**config.mk**
```make
export PLATFORM = ihp-sg13g2
export DESIGN_NAME = jtdsp16_do_cache
export DESIGN_NICKNAME = d
export VERILOG_FILES = /design/src/rtl/jtdsp16_do_cache.sv
export SDC_FILE = /design/constraint.sdc
export NUM_CORES = 1
export LEC_CHECK = 0
export ABC_CLOCK_PERIOD_IN_PS = 2200
export BUFFER_PORTS_ARGS = -buffer_cell sg13g2_buf_4
export CAP_MARGIN = 20
export CORE_MARGIN = 20
export CORE_UTILIZATION = 60
export DETAILED_ROUTE_END_ITERATION = 10
export HOLD_SLACK_MARGIN = 0.15
export PLACE_DENSITY = 0.81
export SKIP_CTS_REPAIR_TIMING = 1
export SYNTH_ARGS = -nofsm -noshare
export SYNTH_HDL_FRONTEND = slang
export SYNTH_SLANG_ARGS = --single-unit
```
**constraint.sdc**
```tcl
create_clock -name clk -period 2.2 [get_ports clk]
set_clock_uncertainty 0.2 [all_clocks]
set_input_delay 0.44 -clock clk [delete_from_list [all_inputs] [get_ports clk]]
set_output_delay 0.44 -clock clk [all_outputs]
set_load 0.005 [all_outputs]
```
**src/rtl/jtdsp16_do_cache.sv**
```systemverilog
// Loop cache for the DSP16 "do K {NI}" / "redo K" forms: captures the body from
// the ROM fetch stream on the first pass, then replays it from a small cache.
module jtdsp16_do_cache #(
  parameter int DEPTH = 15,
  parameter int DW    = 16
) (
  input  logic          clk,
  input  logic          rst_n,
  input  logic          cen,
  input  logic          do_start,
  input  logic [10:0]   do_data,
  input  logic          inst_adv,
  input  logic [DW-1:0] rom_dout,
  output logic [DW-1:0] cache_dout,
  output logic          cache_sel,
  output logic          pc_hold,
  output logic          no_int,
  output logic [6:0]    iter_left,
  output logic          err
);

  typedef enum logic [1:0] {IDLE, CAPTURE, REPLAY} state_t;

  state_t        state;
  logic [3:0]    ptr;
  logic [3:0]    last_ni;
  logic [6:0]    k_reg;
  logic [DW-1:0] mem [0:DEPTH-1];

  logic [3:0] ni;
  logic [6:0] k;
  logic       at_end;

  assign ni     = do_data[10:7];
  assign k      = do_data[6:0];
  assign at_end = (ptr == last_ni - 4'd1);

  // Contents are deliberately not reset; only CAPTURE ever writes.
  always_ff @(posedge clk) begin
    if (cen && inst_adv && state == CAPTURE)
      mem[ptr] <= rom_dout;
  end

  assign cache_dout = mem[ptr];

  always_ff @(posedge clk or negedge rst_n) begin
    if (!rst_n) begin
      state     <= IDLE;
      ptr       <= 4'd0;
      last_ni   <= 4'd0;
      k_reg     <= 7'd0;
      iter_left <= 7'd0;
      err       <= 1'b0;
      cache_sel <= 1'b0;
      pc_hold   <= 1'b0;
      no_int    <= 1'b0;
    end else if (cen) begin
      err <= 1'b0;
      case (state)
        IDLE: begin
          if (do_start) begin
            if (ni != 4'd0) begin
              last_ni <= ni;
              k_reg   <= k;
              ptr     <= 4'd0;
              no_int  <= 1'b1;
              state   <= CAPTURE;
            end else if (last_ni != 4'd0) begin
              // redo: K passes in total, all from the cache
              ptr       <= 4'd0;
              iter_left <= (k == 7'd0) ? 7'd0 : k - 7'd1;
              cache_sel <= 1'b1;
              pc_hold   <= 1'b1;
              no_int    <= 1'b1;
              state     <= REPLAY;
            end else begin
              err <= 1'b1;
            end
          end
        end
        CAPTURE: begin
          err <= do_start;
          if (inst_adv) begin
            if (at_end) begin
              ptr <= 4'd0;
              if (k_reg <= 7'd1) begin
                no_int <= 1'b0;
                state  <= IDLE;
              end else begin
                iter_left <= k_reg - 7'd2;
                cache_sel <= 1'b1;
                pc_hold   <= 1'b1;
                state     <= REPLAY;
              end
            end else begin
              ptr <= ptr + 4'd1;
            end
          end
        end
        REPLAY: begin
          err <= do_start;
          if (inst_adv) begin
            if (at_end) begin
              ptr <= 4'd0;
              if (iter_left != 7'd0) begin
                iter_left <= iter_left - 7'd1;
              end else begin
                cache_sel <= 1'b0;
                pc_hold   <= 1'b0;
                no_int    <= 1'b0;
                state     <= IDLE;
              end
            end else begin
              ptr <= ptr + 4'd1;
            end
          end
        end
        default: state <= IDLE;
      endcase
    end
  end

endmodule

```
---- Yosys cells after proc, flatten, opt, wreduce, memory -nomap -nowiden ----
Memory sizes are Yosys's and may differ from the RTL's.
Cells that the tools add are included.
storage, ports and cells
  bits in registers ....................... 27
  bits in writable memories ............... 240
  logic and storage cells ................. 96
  memories ................................ 1
operators by class
  add/subtract/negate cells ............... 5
  $lt $le $gt $ge ......................... 1
  equality and inequality tests ........... 16
  muxes and demuxes ....................... 49
  reductions and logical operators ........ 16
memories
  memory  depth  width  read ports  clocked after memory_dff  write ports  RTL line  RTL
  mem     15     16     1           0                         1            28        logic [DW-1:0] mem [0:DEPTH-1];
operators with widths
  operator                                                                           number
  7-bit 2-to-1 mux                                                                   10
  11-bit AND reduction                                                               2
  7-bit one-hot mux with 3 select lines                                              1
  4-bit 2-to-1 mux                                                                   5
  2-bit != test (second input constant)                                              10
  1-bit 2-to-1 mux                                                                   19
  2-bit 2-to-1 mux                                                                   9
  7-bit by 1-bit subtractor with 7-bit output (second input constant)                2
  10-bit AND reduction                                                               1
  4-bit one-hot mux with 2 select lines                                              1
  8-bit AND reduction                                                                1
  4-bit nonzero test                                                                 2
  7-bit by 1-bit less-or-equal comparator with 1-bit output (second input constant)  1
  7-bit logical NOT                                                                  1
  7-bit nonzero test                                                                 1
  7-bit by 2-bit subtractor with 7-bit output (second input constant)                1
  1-bit one-hot mux with 3 select lines                                              2
  2-bit one-hot mux with 3 select lines                                              1
  5-bit AND reduction                                                                1
  4-bit by 1-bit adder with 4-bit output (second input constant)                     1
  4-bit == test                                                                      1
  2-bit by 1-bit != test with 1-bit output (second input constant)                   2
  4-bit AND reduction                                                                1
  4-bit by 1-bit subtractor with 4-bit output (second input constant)                1
  other kinds (9)                                                                    10

---- Logic depth before layout (Yosys ltp) ----
Gate-level depths: netlist of the first run.
  depth in word-level cells ............... 6
  depth in mapped cells ................... 9
  gate-level depth less buffers ........... 6

---- Worst setup path before layout of the first run ----
OpenSTA, ideal clock, no wires.
  path kind ............................... flip-flop to output port
  start point ............................. register ptr[0]
  end point ............................... output cache_dout[10]
  arrival ................................. 1122 ps
  required time ........................... 1560 ps
  path slack .............................. 438 ps
  stages on the path, launching flop included .. 5
  path buffers ............................ 2
  path through ............................ dfrbpq_1 > buf_8 > buf_1 > mux4_1 > mux4_1
between the ends
  word-level cells in the longest chain between the ends .. 1
ends and longest elaborated chain
  item                    RTL line  RTL
  from (decl)             25        logic [3:0] ptr;
  from (signal assigned)  96        ptr <= ptr + 4'd1;
  from (signal assigned)  114       ptr <= ptr + 4'd1;
  memory 15 x 16 bit      -
  to (decl)               14        output logic [DW-1:0] cache_dout,
Every way passes these cells.

---- Final worst setup path of the first run ----
  start point ............................. register ptr[1]
  end point ............................... output cache_dout[10]
The elaborated chain is that of the path after synthesis.

==> flow_summary.ini, run 1 <==
[yosys]
synth.distinct_cells = 36
synth_ff_type = dfrbpq_1
synth.area.mux_share_pct = 30.2
synth_xor_xnor_area_share_pct = 0.682
post_synth.cell_area_avg_um2 = 25.4
dominant_combinational_cell_family_by_area_after_synthesis = multiplexers
post_synth_main_area_contributors = dfrbpq_1 56%, mux2_1 20%, mux4_1 10%, o21ai_1 1.8%, buf_1 1.6%
synthesized_instance_count = 923
synthMostInstantiatedCell = dfrbpq_1
netlist_area_um2 = 23400
netlist_top_cells_count = 267 x dfrbpq_1, 256 x mux2_1, 64 x mux4_1
synth-seq-cells = 267
synth_compound_area_share_pct = 3.42
synth_top_cell_by_area = dfrbpq_1
post_synth_and_or_nand_nor_area_fraction_pct = 5.04
synth_seq_area_share_pct = 55.8
yosysWarningCount = 1
fraction_of_post_synthesis_cell_area_in_the_top_cell_type_by_area_pct = 55.8

[floorplan]
placementRows = 51
die_area_um2 = 56400
die_width_um = 238
tapCellCount = 0
top_level_ports = 59
floorplan.initialDensity_pct = 61.6
core_area_um2 = 38000
chip_height_um = 238

[placed_design]
port_buffers = 58
placement.setup.worst_slack_ns = 0.252
dp.cells = 1238
gpl.final_weighted_congestion = 0.484
placed_instance_area_um2 = 25900
dp.final_hpwl_mm = 28.3

[power_and_ir_drop]
power_density_nw_per_um2 = 622
power.leakage_uw = 0.713
pwr-share-clk_pct = 22.6
peak_ir_drop_on_the_vdd_network_uv = 10200
cellInternalPower_uw = 15700
netSwitchingFraction_pct = 20.6
power.total_uw = 19800
share_seq_of_total_power_pct = 47.5
switching_power_uw = 4100
pwr-share-comb_pct = 29.9

[sta]
fin_crit_ns = 2.15
final-max-slew-violation-count = 0
worst_pin_slew_ns = 0.380
final_report_hold_violation_count = 0
least_setup_slack_across_all_paths_after_layout_ns = 0.0527
final_min_period_over_clock_period_pct = 97.6
maxSlewHeadroom_pct = 84.9
setup_viol = 0
fmax_mhz = 466
fanout_violations = 0

[drt]
detail_route.first_pass.iterations = 4
metal4_wirelength_mm = 1.82
vias_per_cell = 6.02
metal3_length_mm = 19.5
drt_first_iter_violations = 562
antenna_left = 0
metal2Wirelength_mm = 26.9
finalWirelength_mm = 48.2
routed_wire_per_std_cell_um = 31.7
number_of_vias_in_the_routed_layout = 9173
drc_errors = 0

[layout]
layout.cells.non_filler = 1524
design.final.nets = 1551
final_core_utilization_pct = 83.8
fillers = 1096
largest_reg_flops = 240
num_antenna_cells = 0
final_instance_area_um2 = 31900
area.growth.synth_to_final_pct = 36.1
share_of_final_layout_standard_cells_stronger_than_drive_strength_1_pct = 9.45

[clocking]
cts_tree = done
clk_root_buffer_cell = buf_8
clkLatencyLatePin_ns = 0.30
cts.reportedPaths.clkPinSlew_ns = 0.03
tritoncts.num_buffers = 43
cts-htree-levels = 3
clock-sinks = 267
cts_max_path_buffers = 3

[worst_setup_path]
timing.critical_path.buf_inv = 4
timing.critical_path.slowest_cell_delay_ns = 0.24
crit_arrival_ns = 1.51
cp_launch_type = flop
critical_path_peak_fanout = 8
timing_worst_setup_path_type = flop to primary output
data_required_time_of_the_critical_path_ns = 1.56
path_delay_family = buffers and inverters
critical_path_sink_type = primary output
ff2ff_setup_slack_ns = 0.20
timing.critical_path.cells = buf_8, buf_1, buf_1, nand2_1, o21ai_1, mux4_1, buf_4
critical_path.most_common_cell = buf_1
crit_slowest_cell = dfrbpq_2

[outcome]
run_status = completed

[hold_path]
hold_class = flop to flop

[global_route]
via_count_of_the_first_global_routing_pass = 8407
grt_start_max_net_pins = 9
grt_remaining_overflow = 0
grt_antenna_before_repair = 0
grt_first_pass_wirelength_mm = 60.3
track_usage_pct = 9.27

[job]
maxCapViolCount = 0
[through the flow]
step	TNS [ns]	hold slack, ns
5_1_grt	-0.0735	0.138
2_1_floorplan	0	0.0766
6_report	0	0.118
3_3_place_gp	0	0.0855
4_1_cts	-0.0506	0.0916
3_5_place_dp	0	0.0875
[layer usage]
metal | track usage (%) | part of all wire, %
Metal5 | 0 | 0
Metal4 | 0.0544 | 3.8
Metal3 | 14.9 | 40
Metal2 | 23.0 | 56
[worst register-to-register path, stage by stage (launching register included)]
cell,delay [ns]
dfrbpq_1,0.21
buf_1,0.15
nor2_1,0.19
and4_1,0.31
buf_1,0.24
mux2_1,0.20
dlygate4sd3_1,0.37
[final timing paths]
path | end | cells after the start | startpoint
worst max-delay path | cache_dout[10] | 7 | ptr[1]
worst min-delay path | no_int | 2 | no_int
worst max register to register | k_reg[0] | 6 | state[0]
worst min register to register | no_int | 2 | no_int
max in group asynchronous | last_ni[1] | 4 | rst_n
min in group asynchronous | k_reg[0] | 2 | rst_n
[cell usage in the layout (no fill, tap or decap), types with 14 or more instances in the layout]
cell and n:
dfrbpq_1 265, mux2_1 256, tiehi 240, dlygate4sd3_1 236
buf_1 99, mux4_1 64, buf_4 62, o21ai_1 47
buf_16 41, nand2_1 35, nor2b_1 27, a21oi_1 22
buf_8 14, buf_2 14
[cells by family after synthesis]
group           count (synthesis)
compound gates                 83
xor+xnor                       11
buf+inv                       112
flops                         267
simple gates                  129
mux                           320
other cells                     1
[area by class of cell]
cell class | instances | area (um^2) | area share (%)
Multi-Input combinational cell | 543 | 9230 | 28.9
Sequential cell | 267 | 13100 | 41.0
Inverter | 8 | 45.4 | 0.142
Tie cell | 240 | 1740 | 5.46
Timing Repair Buffer | 416 | 5720 | 17.9
Clock buffer | 50 | 2070 | 6.50
[power groups by stage]
stage | clock network (uW) | registers [uW] | logic (uW)
after floorplan | 0 | 9190 | 3360
after global placement | 0 | 9430 | 4200
after detailed placement | 0 | 9470 | 4290
after CTS | 4470 | 9420 | 4320
after global routing | 4660 | 9540 | 6280
final | 4490 | 9420 | 5930
No activity file was read; power rests on OpenSTA's default activity.
==> run 2: changes to the inputs <==
Settings changed: CTS_BUF_LIST from default to sg13g2_buf_2.
==> run 2 against run 1 <==
Worst setup slack got worse by 0.026 ns; via count fell by 4.5%; largest power group unchanged; the run now ends with fanout limit unresolved; final area fell by 5.8%; global-route usage barely moved; highest routed layer is now Metal5; critical path type unchanged.
==> flow_summary.ini, run 2 (synthesized netlist as in run 1, its figures left out) <==
[global_route]
grt_antenna_before_repair = 1
grt_first_pass_wirelength_mm = 60.2
grt_start_max_net_pins = 17
grt_remaining_overflow = 0
via_count_of_the_first_global_routing_pass = 8591
track_usage_pct = 9.29

[power_and_ir_drop]
power_density_nw_per_um2 = 567
peak_ir_drop_on_the_vdd_network_uv = 10400
power.leakage_uw = 0.755

[floorplan]
floorplan.initialDensity_pct = 61.6
die_width_um = 238
die_area_um2 = 56400
tapCellCount = 0
chip_height_um = 238
core_area_um2 = 38000
placementRows = 51
top_level_ports = 59

[outcome]
run_status = finished, violations left
failed_checks = fanout limit

[layout]
multi_input_area_um2 = 9250
most_common_cell_after_layout_fill_and_taps_aside = dfrbpq_1
fillers = 1311
final_core_utilization_pct = 79.0
share_of_final_layout_standard_cells_stronger_than_drive_strength_1_pct = 13.7
area.growth.synth_to_final_pct = 28.3
layout_common_cells = 264 x dfrbpq_1, 256 x mux2_1, 240 x tiehi, 164 x dlygate4sd3_1, 103 x buf_2
design.final.nets = 1527
ff_latch_area_um2 = 13100
largest_reg_flops = 240
num_antenna_cells = 0
layout.cells.non_filler = 1526

[worst_setup_path]
crit_arrival_ns = 1.53
critical_path.startpoint = ptr[0]
timing_worst_setup_path_type = flop to primary output
critical_path_sink_type = primary output
cp_launch_type = flop
rr_startpoint = state[0]
critical_path_peak_fanout = 8
data_required_time_of_the_critical_path_ns = 1.56
reg2reg_depth = 7

[drt]
vias_per_cell = 5.74
highest_layer = Metal5
detail_route.first_pass.iterations = 4
metal2Wirelength_mm = 24.5
metal4_wirelength_um = 930
drc_errors = 0
drt_first_iter_violations = 471
routed_wire_per_std_cell_um = 29.0
metal3_length_mm = 18.7
finalWirelength_mm = 44.2
antenna_left = 0
number_of_vias_in_the_routed_layout = 8759

[clocking]
cts-htree-levels = 4
tritoncts.num_buffers = 79
cts_max_path_buffers = 3
clk_root_buffer_cell = buf_2
clkLatencyLatePin_ns = 0.49
clock-sinks = 267
cts.reportedPaths.clkPinSlew_ns = 0.06
cts_tree = done

[sta]
worst_pin_slew_ns = 0.411
tns_ns = 0
final-max-slew-violation-count = 0
fmax_mhz = 460
maxSlewHeadroom_pct = 83.6
setup_viol = 0
fanout_violations = 1
fin_crit_ns = 2.17
rsz_0062_raised_after_global_routing = yes
final_report_hold_violation_count = 0
least_setup_slack_across_all_paths_after_layout_ns = 0.0268
final_min_period_over_clock_period_pct = 98.8

[placed_design]
dp.final_hpwl_mm = 28.3
dp.cells = 1238
port_buffers = 58
placement.setup.worst_slack_ns = 0.252
gpl.final_weighted_congestion = 0.484

[hold_path]
min-delay-start = no_int
holdPathStages = 2
hold_class = flop to flop

[job]
maxCapViolCount = 0
[run 2: layout make-up]
cell class / instances / area share [%]
clock inverter: 31 / 0.586
multi-input combinational: 543 / 30.8
clock buffer: 81 / 2.45
tie: 240 / 5.80
inverter: 8 / 0.151
sequential: 267 / 43.5
timing repair buffer: 356 / 16.7
[run 2: per-layer routing]
| layer | vias to the layer above | global-route usage (%) |
|---|---|---|
| Metal5 | - | 0 |
| Metal3 | 160 | 15.1 |
| Metal4 | 2 | 0.124 |
| Metal2 | 4072 | 22.7 |
| Metal1 | 4525 | - |
[run 2: critical path, stage by stage (launching register included)]
cell and delay, ns:
dfrbpq_2 0.24, buf_8 0.12, buf_16 0.08, buf_8 0.07, a21oi_2 0.05, o21ai_1 0.16
mux4_1 0.25, buf_8 0.09
[run 2: path summary, 6_finish.rpt]
| kind | end | slack [ns] |
|---|---|---|
| max in group asynchronous | state[0] | 1.00 |
| setup reg to reg | mem[7][2] | 0.10 |
| hold reg to reg | no_int | 0.12 |
| min in group asynchronous | iter_left[1] | 0.33 |
| hold / removal | no_int | 0.12 |
| setup / recovery | cache_dout[9] | 0.03 |
[run 2: per-stage QoR]
step                      hold slack, ns  total power, uW  area, um^2
after global routing               0.146            17700       30000
after global placement            0.0855            13600       25900
after CTS                        -0.0865            15600       26800
after floorplan                   0.0766            12500       25200
after detailed placement          0.0875            13800       25900
final                              0.124            17000       30000
[run 2: power by group]
| part | internal [uW] | switching [uW] | total [uW] |
|---|---|---|---|
| logic | 3840 | 1840 | 5690 |
| registers | 8700 | 640 | 9340 |
| clock network | 769 | 1230 | 2000 |
